**config.mk**
```make
export PLATFORM = asap7
export DESIGN_NAME = serial_adder_ctrl_flat
export DESIGN_NICKNAME = d
export VERILOG_FILES = /design/src/rtl/serial_adder_ctrl_if.sv /design/src/rtl/serial_adder_ctrl.sv /design/src/flat_wrapper.sv
export SDC_FILE = /design/constraint.sdc
export NUM_CORES = 1
export LEC_CHECK = 0
export BUFFER_PORTS_ARGS = -buffer_cell BUFx2_ASAP7_75t_R
export CAP_MARGIN = 15
export CORE_AREA = 2 2 9.6 9.8
export CORNER = WC
export CTS_CLUSTER_DIAMETER = 15
export CTS_CLUSTER_SIZE = 10
export DETAILED_ROUTE_END_ITERATION = 16
export DIE_AREA = 0 0 11.6 11.8
export MAX_ROUTING_LAYER = M5
export PLACE_DENSITY_LB_ADDON = 0.2
export SETUP_SLACK_MARGIN = 50.0
export SYNTH_ARGS = -nofsm -noshare
export SYNTH_HDL_FRONTEND = slang
export SYNTH_SLANG_ARGS = --single-unit
```
**constraint.sdc**
```tcl
# times in ps, capacitances in fF
create_clock -name clk -period 970 [get_ports clk]
set_clock_uncertainty 10 [all_clocks]
set_input_delay 97 -clock clk [delete_from_list [all_inputs] [get_ports clk]]
set_output_delay 97 -clock clk [all_outputs]
set_load 10 [all_outputs]
```
**src/rtl/serial_adder_ctrl_if.sv**
```systemverilog
// Handshake and operand/result bundle for the bit-serial add/subtract unit.
// The master side issues requests; the slave side is the serial adder.
interface serial_adder_ctrl_if #(
    parameter int WIDTH = 8
);
    logic             start;
    logic             sub;
    logic [WIDTH-1:0] a;
    logic [WIDTH-1:0] b;
    logic             carryIn;
    logic             busy;
    logic             done;
    logic [WIDTH-1:0] sum;
    logic             carryOut;
    logic             overflow;

    modport master (
        output start, sub, a, b, carryIn,
        input  busy, done, sum, carryOut, overflow
    );

    modport slave (
        input  start, sub, a, b, carryIn,
        output busy, done, sum, carryOut, overflow
    );
endinterface

```
**src/rtl/serial_adder_ctrl.sv**
```systemverilog
// Bit-serial add/subtract unit: one full adder reused for every bit,
// LSB first, with the carry held in a flop between cycles.
module fullAdder (
    input  logic i_a,
    input  logic i_b,
    input  logic i_cin,
    output logic o_sum,
    output logic o_cout
);
    assign o_sum  = i_a ^ i_b ^ i_cin;
    assign o_cout = (i_a & i_b) | (i_cin & (i_a ^ i_b));
endmodule

module serial_adder_ctrl #(
    parameter int WIDTH = 8
) (
    input  logic               clk,
    input  logic               rstN,
    serial_adder_ctrl_if.slave bus
);
    localparam int CNT_W = (WIDTH > 1) ? $clog2(WIDTH) : 1;
    localparam logic [CNT_W-1:0] LAST_BIT = CNT_W'(WIDTH - 1);

    typedef enum logic [1:0] {
        IDLE  = 2'd0,
        SHIFT = 2'd1,
        DONE  = 2'd2
    } state_t;

    state_t             r_state;
    logic [WIDTH-1:0]   r_opa;
    logic [WIDTH-1:0]   r_opb;
    logic               r_carry;
    logic [CNT_W-1:0]   r_cnt;
    logic [WIDTH-1:0]   r_sum;
    logic               r_carry_out;
    logic               r_overflow;

    state_t             w_state_next;
    logic [WIDTH-1:0]   w_opa_next;
    logic [WIDTH-1:0]   w_opb_next;
    logic               w_carry_next;
    logic [CNT_W-1:0]   w_cnt_next;
    logic [WIDTH-1:0]   w_sum_next;
    logic               w_carry_out_next;
    logic               w_overflow_next;

    logic               w_fa_sum;
    logic               w_fa_cout;

    // The single shared adder always looks at the current LSBs and held carry.
    fullAdder u_fa (
        .i_a    (r_opa[0]),
        .i_b    (r_opb[0]),
        .i_cin  (r_carry),
        .o_sum  (w_fa_sum),
        .o_cout (w_fa_cout)
    );

    // State and datapath registers; reset discards any operation in flight.
    always_ff @(posedge clk) begin
        if (!rstN) begin
            r_state     <= IDLE;
            r_opa       <= '0;
            r_opb       <= '0;
            r_carry     <= 1'b0;
            r_cnt       <= '0;
            r_sum       <= '0;
            r_carry_out <= 1'b0;
            r_overflow  <= 1'b0;
        end else begin
            r_state     <= w_state_next;
            r_opa       <= w_opa_next;
            r_opb       <= w_opb_next;
            r_carry     <= w_carry_next;
            r_cnt       <= w_cnt_next;
            r_sum       <= w_sum_next;
            r_carry_out <= w_carry_out_next;
            r_overflow  <= w_overflow_next;
        end
    end

    // Next-state and datapath update: load on start, one bit per SHIFT cycle.
    always_comb begin
        w_state_next     = r_state;
        w_opa_next       = r_opa;
        w_opb_next       = r_opb;
        w_carry_next     = r_carry;
        w_cnt_next       = r_cnt;
        w_sum_next       = r_sum;
        w_carry_out_next = r_carry_out;
        w_overflow_next  = r_overflow;

        case (r_state)
            IDLE: begin
                // Inputs are only looked at when start is high, so idle X's
                // on the operand lines never reach the registers.
                if (bus.start) begin
                    w_state_next     = SHIFT;
                    w_opa_next       = bus.a;
                    w_opb_next       = bus.sub ? ~bus.b : bus.b;
                    w_carry_next     = bus.sub ? 1'b1 : bus.carryIn;
                    w_cnt_next       = '0;
                    w_sum_next       = '0;
                    w_carry_out_next = 1'b0;
                    w_overflow_next  = 1'b0;
                end
            end
            SHIFT: begin
                w_sum_next   = {w_fa_sum, r_sum[WIDTH-1:1]};
                w_opa_next   = r_opa >> 1;
                w_opb_next   = r_opb >> 1;
                w_carry_next = w_fa_cout;
                w_cnt_next   = r_cnt + CNT_W'(1);
                if (r_cnt == LAST_BIT) begin
                    // r_carry is the carry into the MSB at this point.
                    w_state_next     = DONE;
                    w_carry_out_next = w_fa_cout;
                    w_overflow_next  = r_carry ^ w_fa_cout;
                end
            end
            DONE: begin
                w_state_next = IDLE;
            end
            default: begin
                w_state_next = IDLE;
            end
        endcase
    end

    assign bus.busy     = (r_state != IDLE);
    assign bus.done     = (r_state == DONE);
    assign bus.sum      = r_sum;
    assign bus.carryOut = r_carry_out;
    assign bus.overflow = r_overflow;
endmodule
```
**src/flat_wrapper.sv**
```systemverilog
// flat-port wrapper written by rule: the top's interface ports become plain ports
module serial_adder_ctrl_flat 
#(
    parameter int WIDTH = 8
)
  (clk, rstN, bus_start, bus_sub, bus_a, bus_b, bus_carryIn, bus_busy, bus_done, bus_sum, bus_carryOut, bus_overflow);
  serial_adder_ctrl_if #(.WIDTH(WIDTH)) bus_i ();
  input  logic clk;
  input  logic rstN;
  input wire logic [$bits(bus_i.start)-1:0] bus_start;
  input wire logic [$bits(bus_i.sub)-1:0] bus_sub;
  input wire logic [$bits(bus_i.a)-1:0] bus_a;
  input wire logic [$bits(bus_i.b)-1:0] bus_b;
  input wire logic [$bits(bus_i.carryIn)-1:0] bus_carryIn;
  output wire logic [$bits(bus_i.busy)-1:0] bus_busy;
  output wire logic [$bits(bus_i.done)-1:0] bus_done;
  output wire logic [$bits(bus_i.sum)-1:0] bus_sum;
  output wire logic [$bits(bus_i.carryOut)-1:0] bus_carryOut;
  output wire logic [$bits(bus_i.overflow)-1:0] bus_overflow;
  assign bus_i.start = bus_start;
  assign bus_i.sub = bus_sub;
  assign bus_i.a = bus_a;
  assign bus_i.b = bus_b;
  assign bus_i.carryIn = bus_carryIn;
  assign bus_busy = bus_i.busy;
  assign bus_done = bus_i.done;
  assign bus_sum = bus_i.sum;
  assign bus_carryOut = bus_i.carryOut;
  assign bus_overflow = bus_i.overflow;
  serial_adder_ctrl #(.WIDTH(WIDTH)) u_core (.clk(clk), .rstN(rstN), .bus(bus_i));
endmodule
```
Yosys cells after proc, flatten, opt, wreduce, memory -nomap -nowiden
Index checks and enable logic that the tools add are counted.
Storage, ports and cells
  word-level logic and storage cells: 47
  bits in latches: 0
  register bits: 32
  ROM bits: 0
  memories kept: 0
  memory bits (writable): 0
  output and inout bits: 12
Cells by class
  mux-type cells: 20
  shift operators: 0
  multipliers: 0
  order comparisons: 0
  equal/unequal tests: 5
  bitwise operators: 7
  reductions and logical operators: 6
  add/subtract/negate cells: 1
  div/mod/pow operators: 0
Operators by type and width (count)
  $pmux W8 S2: 3
  $mux W8: 4
  $not A8 Y8: 1
  $pmux W1 S2: 3
  $pmux W3 S2: 1
  $mux W1: 5
  $mux W2: 2
  $pmux W2 S2: 1
  $reduce_and A2 Y1: 2
  $reduce_bool A2 Y1: 2
  $add A3 B1 Y3 const B: 1
  $eq A3 B3 Y1 const B: 1
  $mux W3: 1
  $reduce_and A3 Y1: 1
  $xor A1 B1 Y1: 3
  $and A1 B1 Y1: 2
  $eq A2 B1 Y1 const B: 1
  $eq A2 B2 Y1 const B: 1
  $logic_not A2 Y1: 1
  $ne A2 B1 Y1 const B: 1
  $ne A2 B2 Y1 const B: 1
  $or A1 B1 Y1: 1

Logic depth before layout (Yosys ltp)
Gate-level depths: netlist (run 1).
  depth after elaboration: 6
  mapped depth: 7
  depth with buffers taken out: 4

Modules after synthesis
A second synthesis (run 1) with hierarchy kept.
Unflattened totals
  cell total of the unflattened synthesis: 199
  area total of the unflattened synthesis: 24.859 µm²
Modules (own cells, without submodules)
  serial_adder_ctrl: area an instance 24.509 µm², cells an instance 196, instances 1, seq. area each 9.331 µm²
  fullAdder: area an instance 0.350 µm², cells an instance 3, instances 1, seq. area each 0.000 µm²

Least setup slack after synthesis (run 1)
OpenSTA, ideal clock, no wires.
  kind: flip-flop to output port
  from: reg u_core.r_state[1]
  to: out bus_busy
  path buffers: 3
  arrival time: 290.0 ps
  stages on the path, launching flop included: 5
  required time: 863.0 ps
  slack: 573.0 ps
  path through: DFFHQNx1 > BUFx2 > BUFx2 > BUFx2 > NAND2x1
On the way
  longest elaborated chain between the ends: 1
RTL lines
  from (decl): line serial_adder_ctrl.sv:30  | state_t r_state;
  from (signal assigned): line serial_adder_ctrl.sv:72  | r_state <= w_state_next;
  $reduce_bool A2 Y1: line serial_adder_ctrl.sv:131  | assign bus.busy = (r_state != IDLE);
  to (decl): line flat_wrapper.sv:15  | output wire logic [$bits(bus_i.busy)-1:0] bus_busy;
No other way between the ends.

Worst setup path in the final report (run 1)
  from: reg u_core.r_state[0]
  to: reg u_core.r_opa[7]
On the way
  longest elaborated chain between the ends: 3
  elaborated cells on any way between the ends: 6
RTL lines
  $eq A2 B1 Y1 or $logic_not A2 Y1 (tied branches): line serial_adder_ctrl.sv:94  | case (r_state)
  $reduce_bool A2 Y1 (no source line) or $ne A2 B2 Y1 (tied branches)
  $reduce_and A2 Y1 (no source line)
  to (signal assigned): line serial_adder_ctrl.sv:73  | r_opa <= w_opa_next;
  to (decl): line serial_adder_ctrl.sv:31  | logic [WIDTH-1:0] r_opa;
Several ways; a longest one is shown, not always the timed one.
A chain may end at the register's enable or synchronous reset.

==> flow_metrics.env, run 1 <==
export IMPL_status="finished clean"
export IMPL_reg2reg_slack_ps=470
export IMPL_setup_viol=0
export IMPL_cts_buffer_depth=2
export IMPL_cts_tree="done"
export IMPL_syn_nets=219
export IMPL_pwr_share_seq=0.529
export IMPL_min_path_type="input pin to register"
export IMPL_grt_use_total=0.0533
export IMPL_cp_end_kind="register"
export IMPL_path_class="register to register"
export IMPL_root_buffer="BUFx2"
export IMPL_fmax_mhz=2000
export IMPL_die_area_um2=137
export IMPL_cap_violations=0
export IMPL_ff2ff_path_depth=5
export IMPL_rsz0062_at_grt="no"
export IMPL_detail_route_wl_per_cell_um=1.71
export IMPL_irDropWorstVdd_mv=0.648
export IMPL_power_uw=65.3
export IMPL_critPathMaxFanout=23
export IMPL_yosys_warnings=1
export IMPL_cts_max_level=2
export IMPL_start_util=0.433
export IMPL_design_portCount=33
export IMPL_finish_net_count=231
export IMPL_power_share_combinational=0.196
export IMPL_p_clk_frac=0.276
export IMPL_cts_resized=0
export IMPL_ys_flop_type="DFFHQNx1"
export IMPL_drv_slew=0
export IMPL_synthToLayoutAreaGrowth_pct=9.43
export IMPL_placement_rows=28
export IMPL_cts_post_setup_buffers_inserted=0
export IMPL_fp_dieW_um=11.6
export IMPL_cpMaxStageDelayCell="DFFHQNx1"
export IMPL_drtIter0Drc=37
export IMPL_first_global_vias=1623
export IMPL_finalHoldViolCount=0
export IMPL_grt_pass1_wl_um=723
export IMPL_slowest_delay_ps=137
export IMPL_crit_required_ps=1025
export IMPL_start_kind="register"
export IMPL_crit_chain="INVx5 > OAI21x1 > BUFx2 > AO22x1 > AND2x2"
export IMPL_post_dp_hpwl_um=336
export IMPL_clk_pin_slew_ps=53
export IMPL_synth_top_area_frac=0.380
export IMPL_grt_max_degree=25
export IMPL_holdPathStages=3
export IMPL_fillCellCount=314
export IMPL_core_area_um2=56.7
export IMPL_drive_gt1_frac=0.333
export IMPL_setup_worst_path_start="u_core.r_state[0]"
export IMPL_synthesis_area_um2=24.6
export IMPL_hp_start="bus_a[7]"
export IMPL_synth_area_leaders="DFFHQNx1 38%, BUFx2 7.4%, INVx1 6.2%"
export IMPL_fin_tns_setup_ps=0
export IMPL_route_detailed_drc=0
export IMPL_ctsHoldBuffers=0
export IMPL_antenna_cells=0
export IMPL_holdPathEnd="u_core.r_opa[7]"
export IMPL_ys_seq_elements=32
export IMPL_place_congestion=0.577
export IMPL_io_buffers=32
export IMPL_period_minus_slack_ps=500
export IMPL_p_sw_uw=18.2
export IMPL_detail_route_antenna_nets=0
export IMPL_routed_wl_um=454
export IMPL_synthCells=197
export IMPL_r2r_start="u_core.r_state[0]"
export IMPL_cts_buffers=5
export IMPL_avgViaCountPerCell=6.09
export IMPL_die_h_um=11.8
export IMPL_p_sw_frac=0.280
export IMPL_worstMarginPinSlew_ps=138
export IMPL_max_slew_margin=0.568
export IMPL_power_per_cell_area_mw_per_mm2=2430
export IMPL_yosys_area_top_type="DFFHQNx1"
export IMPL_p_leak_uw=0.294
export IMPL_internal_power_uw=46.7
export IMPL_clk_latency_ps=78
export IMPL_clkSinkCount=32
export IMPL_syn_avg_cell_area_um2=0.125
export IMPL_ys_types=26
export IMPL_ys_async_sr_fraction=0
export IMPL_arrival_ps=555
export IMPL_via_count=1619
export IMPL_first_pass_iters=3
export IMPL_reg2reg_to="u_core.r_opa[7]"
export IMPL_finalCritPeriodShare=0.516
export IMPL_overflow=0
export IMPL_synth_seq_area_share=0.380
==> worst max path at each step <==
stage / to / depth (start not counted)
after floorplan: bus_busy / 4
after global placement: u_core.r_opa[7] / 5
after detailed placement: u_core.r_opa[7] / 5
after CTS: u_core.r_opa[7] / 5
after global routing: u_core.r_opa[7] / 5
final: u_core.r_opa[7] / 5
==> power by group through the flow <==
stage,Combinational [uW],Sequential [uW],Clock [uW]
3_5_place_dp,12.8,35.8,0
2_1_floorplan,12.4,35.4,0
6_report,12.8,34.5,18.0
5_1_grt,13.5,34.6,19.4
4_1_cts,12.8,34.5,18.4
3_3_place_gp,12.6,35.7,0
==> cell usage in the layout, fill, tap and decap left out <==
cell	synthesis	final
BUFx2	25	39
INVx1	35	35
DFFHQNx1	32	32
AO21x1	12	12
NAND2x1	10	10
AND3x1	10	10
AO22x1	9	9
AO32x1	9	9
OA211x2	8	8
XNOR2x2	7	7
AND2x2	7	7
AO221x1	7	7
OR3x1	5	5
OA21x2	4	4
OAI21x1	3	3
NOR2x1	2	2
AND4x1	2	2
BUFx4f	0	2
INVx5	1	1
XOR2x2	1	1
AOI221x1	1	1
AOI21x1	1	1
AOI211x1	1	1
FAx1	1	1
INVx3	0	1
==> cell type report <==
| type | count | area [um2] | share of cell area |
|---|---|---|---|
| timing repair buffer | 34 | 2.48 | 0.0921 |
| multi-input combinational | 100 | 11.2 | 0.415 |
| sequential | 32 | 9.33 | 0.347 |
| clock inverter | 1 | 0.0729 | 0.00271 |
| tap | 56 | 1.63 | 0.0607 |
| inverter | 36 | 1.63 | 0.0607 |
| clock buffer | 7 | 0.598 | 0.0222 |
==> through the flow <==
stage                     hold WS, ps   util  std cells  instance area [um2]  setup slack [ps]
final                            57.3  0.474        266                 26.9               470
after global routing             53.3  0.474        266                 26.9               451
after CTS                        55.1  0.474        266                 26.9               475
after detailed placement         89.3  0.462        258                 26.2               478
after global placement           85.5  0.462        258                 26.2               484
after floorplan                  82.0      -        197                 24.6               573
==> critical path, delay by kind of cell, from the launching register on <==
family,cells,cell delay [ps]
flops,1,137
compound gates,2,143
simple gates,1,30
buf+inv,2,157
==> synth_stat cells (7+ instances only) <==
master,count
AND2x2,7
AND3x1,10
AO21x1,12
AO221x1,7
AO22x1,9
AO32x1,9
BUFx2,25
DFFHQNx1,32
INVx1,35
NAND2x1,10
OA211x2,8
XNOR2x2,7
==> sequential cells by signal, indices dropped and copies added (netlist names) <==
| name | flops |
|---|---|
| u_core.bus.carryOut | 1 |
| u_core.bus.overflow | 1 |
| u_core.bus.sum | 8 |
| u_core.r_carry | 1 |
| u_core.r_cnt | 3 |
| u_core.r_opa | 8 |
| u_core.r_opb | 8 |
| u_core.r_state | 2 |
==> kinds of logic (layout without fill, tap and decap cells) <==
kind of cell / count (synthesis) / count (layout) / synth area share
simple gates: 36 / 36 / 0.129
fa+ha+maj: 1 / 1 / 0.00830
compound gates: 55 / 55 / 0.264
xor+xnor: 8 / 8 / 0.0522
flops: 32 / 32 / 0.380
buf+inv: 65 / 78 / 0.167
==> per-layer routing <==
metal  global-route usage  wire, um  up-vias
M1                      -         -      673
M5                 0.0217        28        0
M4                 0.0214        42       24
M3                 0.0753       207       72
M6                      -         0        0
M2                 0.0833       174      850
M7                      -         0        -
Power figures use the tool's default switching activity.
==> run 2: changes to the inputs <==
==> constraint.sdc (replaced) <==
# times in ps, capacitances in fF
create_clock -name clk -period 410 [get_ports clk]
set_clock_uncertainty 10 [all_clocks]
set_input_delay 41 -clock clk [delete_from_list [all_inputs] [get_ports clk]]
set_output_delay 41 -clock clk [all_outputs]
set_load 10 [all_outputs]
==> flow_metrics.env, run 2 (synthesized netlist as in run 1, its figures left out) <==
export IMPL_ff2ff_path_depth=4
export IMPL_hp_start="rstN"
export IMPL_path_class="register to output port"
export IMPL_max_slew_margin=0.636
export IMPL_cts_tree="done"
export IMPL_fillCellCount=319
export IMPL_crit_required_ps=359
export IMPL_overflow=0
export IMPL_antenna_cells=0
export IMPL_wl_m2_um=191
export IMPL_synthToLayoutAreaGrowth_pct=12.4
export IMPL_p_leak_uw=0.309
export IMPL_clk_latency_ps=76
export IMPL_reg2reg_to="u_core.bus.sum[4]"
export IMPL_clkSinkCount=32
export IMPL_cts_max_level=2
export IMPL_avgViaCountPerCell=6.17
export IMPL_worstMarginPinSlew_ps=116
export IMPL_via_count=1696
export IMPL_drv_slew=0
export IMPL_placement_rows=28
export IMPL_place_congestion=0.586
export IMPL_die_h_um=11.8
export IMPL_fmax_mhz=2850
export IMPL_cpMaxStageDelayCell="DFFHQNx1"
export IMPL_cts_buffer_depth=2
export IMPL_die_area_um2=137
export IMPL_status="finished clean"
export IMPL_route_detailed_drc=0
export IMPL_critPathBufInv=2
export IMPL_fin_tns_setup_ps=0
export IMPL_wl_m4_um=44
export IMPL_io_buffers=32
export IMPL_arrival_ps=300
export IMPL_cp_top_family="flip-flops"
export IMPL_post_dp_hpwl_um=351
export IMPL_core_area_um2=56.7
export IMPL_finalHoldViolCount=0
export IMPL_first_pass_iters=3
export IMPL_min_path_type="input pin to register"
export IMPL_detail_route_wl_per_cell_um=1.73
export IMPL_routed_top_layer="M5"
export IMPL_r2r_start="u_core.r_state[1]"
export IMPL_cp_end_kind="output port"
export IMPL_fp_dieW_um=11.6
export IMPL_irDropWorstVdd_mv=1.05
export IMPL_rsz0062_at_grt="yes"
export IMPL_drtIter0Drc=37
export IMPL_first_global_vias=1625
export IMPL_reg2reg_slack_ps=63
export IMPL_path_depth=3
export IMPL_seqCellArea_um2=9.33
export IMPL_period_minus_slack_ps=351
export IMPL_setup_viol=0
export IMPL_final_common_cell="BUFx2"
export IMPL_drive_gt1_frac=0.361
export IMPL_grt_pass1_wl_um=741
export IMPL_design_portCount=33
export IMPL_cap_violations=0
export IMPL_cts_buffers=5
export IMPL_crit_chain="BUFx3 > NAND2x1 > BUFx6f"
export IMPL_multiInputGateArea_um2=11.2
export IMPL_holdPathStages=2
export IMPL_critPathMaxFanout=5
export IMPL_grt_max_degree=25
export IMPL_holdPathEnd="u_core.bus.overflow"
export IMPL_m3WireLength_um=215
export IMPL_routed_wl_um=476
export IMPL_detail_route_antenna_nets=0
export IMPL_finish_net_count=240
export IMPL_start_kind="register"
export IMPL_grt_use_total=0.0554
export IMPL_fin_util=0.487
export IMPL_finalCritPeriodShare=0.857
export IMPL_layout_common_cells="44 x BUFx2, 35 x INVx1, 32 x DFFHQNx1, 12 x AO21x1"
export IMPL_root_buffer="BUFx2"
export IMPL_fin_hold_ws_ps=22.2
export IMPL_slowest_delay_ps=111
export IMPL_clk_pin_slew_ps=46
export IMPL_power_per_cell_area_mw_per_mm2=5590
export IMPL_start_util=0.433
run 2: cell count changes in the layout (fill, tap and decap cells not counted), sizes merged:
cell	previous run	this run
BUF	41	50
run 2: how the worst max path moves through the flow:
| stage | start | endpoint | slack, ps |
|---|---|---|---|
| 3_5_place_dp | u_core.r_state[0] | u_core.r_opb[7] | 55 |
| 3_3_place_gp | u_core.r_state[0] | u_core.r_opb[7] | 59 |
| 5_1_grt | u_core.r_state[0] | bus_busy | 46 |
| 2_1_floorplan | u_core.r_state[0] | u_core.bus.sum[0] | 53 |
| 6_report | u_core.r_state[0] | bus_busy | 59 |
| 4_1_cts | u_core.r_state[0] | bus_busy | 45 |
run 2: routing by layer:
| layer | global-route usage | up-vias |
|---|---|---|
| M1 | - | 691 |
| M2 | 0.0860 | 894 |
| M3 | 0.0805 | 88 |
| M4 | 0.0240 | 23 |
| M5 | 0.0184 | 0 |
| M6 | - | 0 |
| M7 | - | - |
run 2: stage by stage:
stage | instances | power [uW] | instance area [um2] | setup slack, ps
6_report | 275 | 154 | 27.6 | 58.7
5_1_grt | 275 | 159 | 27.6 | 46.1
4_1_cts | 273 | 154 | 27.4 | 45.4
3_5_place_dp | 262 | 115 | 26.5 | 54.5
3_3_place_gp | 262 | 114 | 26.5 | 59.2
2_1_floorplan | 197 | 113 | 24.6 | 53.0
run 2: report_power, final:
part           total [uW]  internal (uW)  switching [uW]
Sequential           81.3           78.2            3.04
Combinational        31.9           16.1            15.6
Clock                41.1           16.8            24.2
run 2: cell type report:
cell class / instances / area share
clock buffer: 8 / 0.0227
timing repair inverter: 1 / 0.00211
tap: 56 / 0.0591
timing repair buffer: 42 / 0.116
inverter: 36 / 0.0591
multi-input combinational: 100 / 0.404
sequential: 32 / 0.338
run 2: worst register-to-register path: stages (launching register included):
cell,delay [ps]
DFFHQNx1,87
BUFx2,44
BUFx2,48
AND3x1,79
AO32x1,60
run 2: repair_timing:
item | 4_1_cts | 5_1_grt
gates resized for setup | 2 | 5
setup buffers | 2 | 1
cloned | 1 | 0
endpoints found under the setup margin | 2 | 5
hold buffers | 0 | 1
hold endpoints to repair | 0 | 1
==> run 3: changes to the inputs <==
--- a/config.mk
+++ b/config.mk
@@ -7,12 +7,12 @@
 export LEC_CHECK = 0
 export BUFFER_PORTS_ARGS = -buffer_cell BUFx2_ASAP7_75t_R
 export CAP_MARGIN = 15
-export CORE_AREA = 2 2 9.6 9.8
+export CORE_AREA = 1 1 8.6 8.8
 export CORNER = WC
 export CTS_CLUSTER_DIAMETER = 15
 export CTS_CLUSTER_SIZE = 10
 export DETAILED_ROUTE_END_ITERATION = 16
-export DIE_AREA = 0 0 11.6 11.8
+export DIE_AREA = 0 0 9.6 9.8
 export MAX_ROUTING_LAYER = M5
 export PLACE_DENSITY_LB_ADDON = 0.2
 export SETUP_SLACK_MARGIN = 50.0
==> flow_metrics.env, run 3 (synthesized netlist as in run 1, its figures left out) <==
export IMPL_fmax_mhz=2820
export IMPL_placement_rows=28
export IMPL_irDropWorstVdd_mv=1.47
export IMPL_first_global_vias=1638
export IMPL_power_share_combinational=0.200
export IMPL_wl_m2_um=170
export IMPL_antenna_cells=0
export IMPL_first_pass_iters=4
export IMPL_path_class="register to register"
export IMPL_rsz0062_at_grt="yes"
export IMPL_finalHoldViolCount=0
export IMPL_cts_buffers=5
export IMPL_root_buffer="BUFx2"
export IMPL_start_util=0.430
export IMPL_post_dp_hpwl_um=317
export IMPL_critPathMaxFanout=4
export IMPL_via_count=1717
export IMPL_setup_viol=0
export IMPL_place_congestion=0.546
export IMPL_io_buffers=32
export IMPL_route_detailed_drc=0
export IMPL_layout_common_cells="44 x BUFx2, 35 x INVx1, 32 x DFFHQNx1, 12 x AO21x1"
export IMPL_clkSinkCount=32
export IMPL_power_per_cell_area_mw_per_mm2=5730
export IMPL_crit_chain="BUFx3 > BUFx2 > AND3x1 > AO22x1 > AND2x2"
export IMPL_worstMarginPinSlew_ps=118
export IMPL_max_slew_margin=0.630
export IMPL_start_kind="register"
export IMPL_cap_violations=0
export IMPL_slowest_delay_ps=111
export IMPL_placed_area_um2=26.5
export IMPL_detail_route_wl_per_cell_um=1.58
export IMPL_routed_wl_um=434
export IMPL_fillCellCount=311
export IMPL_min_path_type="input pin to register"
export IMPL_finalCritPeriodShare=0.866
export IMPL_status="finished clean"
export IMPL_final_common_cell="BUFx2"
export IMPL_p_sw_uw=43.8
export IMPL_fin_tns_setup_ps=0
export IMPL_crit_required_ps=454
export IMPL_p_sw_frac=0.276
export IMPL_die_h_um=9.80
export IMPL_clk_latency_ps=77
export IMPL_drtIter0Drc=61
export IMPL_arrival_ps=399
export IMPL_pwr_share_seq=0.513
export IMPL_finish_net_count=240
export IMPL_cp_end_kind="register"
export IMPL_drv_slew=0
export IMPL_stdcell_area_um2=27.7
export IMPL_fp_dieW_um=9.60
export IMPL_m3WireLength_um=195
export IMPL_cts_buffer_depth=2
export IMPL_overflow=0
export IMPL_internal_power_uw=114
export IMPL_cts_tree="done"
export IMPL_detail_route_antenna_nets=0
export IMPL_clk_pin_slew_ps=53
export IMPL_die_area_um2=94.1
export IMPL_wl_m4_um=40
export IMPL_avgViaCountPerCell=6.24
export IMPL_p_leak_uw=0.309
export IMPL_cpMaxStageDelayCell="DFFHQNx1"
export IMPL_cts_max_level=2
export IMPL_design_portCount=33
export IMPL_synthToLayoutAreaGrowth_pct=12.6
export IMPL_core_area_um2=57.2
export IMPL_p_clk_frac=0.287
export IMPL_grt_max_degree=25
export IMPL_grt_use_total=0.0789
export IMPL_grt_pass1_wl_um=717
export IMPL_period_minus_slack_ps=355
export IMPL_drive_gt1_frac=0.361
export IMPL_setup_slack_ps=55.1
export IMPL_preCtsSetupSlack_ps=61.2
run 3: cell count changes in the layout (fill, tap and decap cells not counted):
cell | previous run | this run
INVx3 | 0 | 1
BUFx3 | 4 | 3
BUFx10 | 0 | 1
BUFx6f | 1 | 0
run 3: cell type report:
class | count | area [um2] | area share
multi-input combinational | 100 | 11.2 | 0.403
timing repair inverter | 1 | 0.0583 | 0.00211
timing repair buffer | 42 | 3.15 | 0.114
clock buffer | 7 | 0.642 | 0.0232
clock inverter | 1 | 0.0729 | 0.00263
tap | 56 | 1.63 | 0.0590
inverter | 36 | 1.63 | 0.0590
sequential | 32 | 9.33 | 0.337
run 3: through the flow:
step           cells  hold slack (ps)  power, uW   util
6_report         275             16.5        159  0.484
3_3_place_gp     262             86.0        114  0.464
2_1_floorplan    197             63.4        113      -
4_1_cts          273            0.216        159  0.481
5_1_grt          275             14.0        163  0.484
3_5_place_dp     262             87.3        115  0.464
run 3: worst paths after layout:
check	from	end	slack, ps	cells after the start
max reg2reg	u_core.r_state[0]	u_core.r_opb[7]	55	5
min reg2reg	u_core.bus.sum[6]	u_core.bus.sum[5]	82	2
min	rstN	u_core.bus.overflow	17	2
max	u_core.r_state[0]	u_core.r_opb[7]	55	5
run 3: power groups by stage:
| stage | logic (uW) | registers (uW) | clock network (uW) |
|---|---|---|---|
| 3_5_place_dp | 30.7 | 84.2 | 0 |
| 4_1_cts | 31.2 | 81.3 | 46.4 |
| 6_report | 31.7 | 81.3 | 45.5 |
| 2_1_floorplan | 29.0 | 83.7 | 0 |
| 3_3_place_gp | 30.2 | 84.1 | 0 |
| 5_1_grt | 33.4 | 81.6 | 48.4 |
run 3: routing by layer:
metal | up-vias | track usage | part of all wire
M7 | - | - | 0
M6 | 0 | - | 0
M5 | 0 | 0.0326 | 0.065
M4 | 26 | 0.0260 | 0.092
M3 | 106 | 0.110 | 0.45
M2 | 894 | 0.130 | 0.39
M1 | 691 | - | -
run 3: critical path, delay by kind of cell, from the launching register on:
family,cells,cell delay (ps)
compound gates,1,42
buf+inv,2,82
flops,1,111
simple gates,2,89
run 3: repair_timing:
item | in CTS | in global routing
setup endpoints to repair | 2 | 4
hold buffers | 0 | 1
resized for setup | 2 | 3
endpoints found under the hold margin | 0 | 1
gates cloned | 1 | 0
setup buffers | 2 | 1
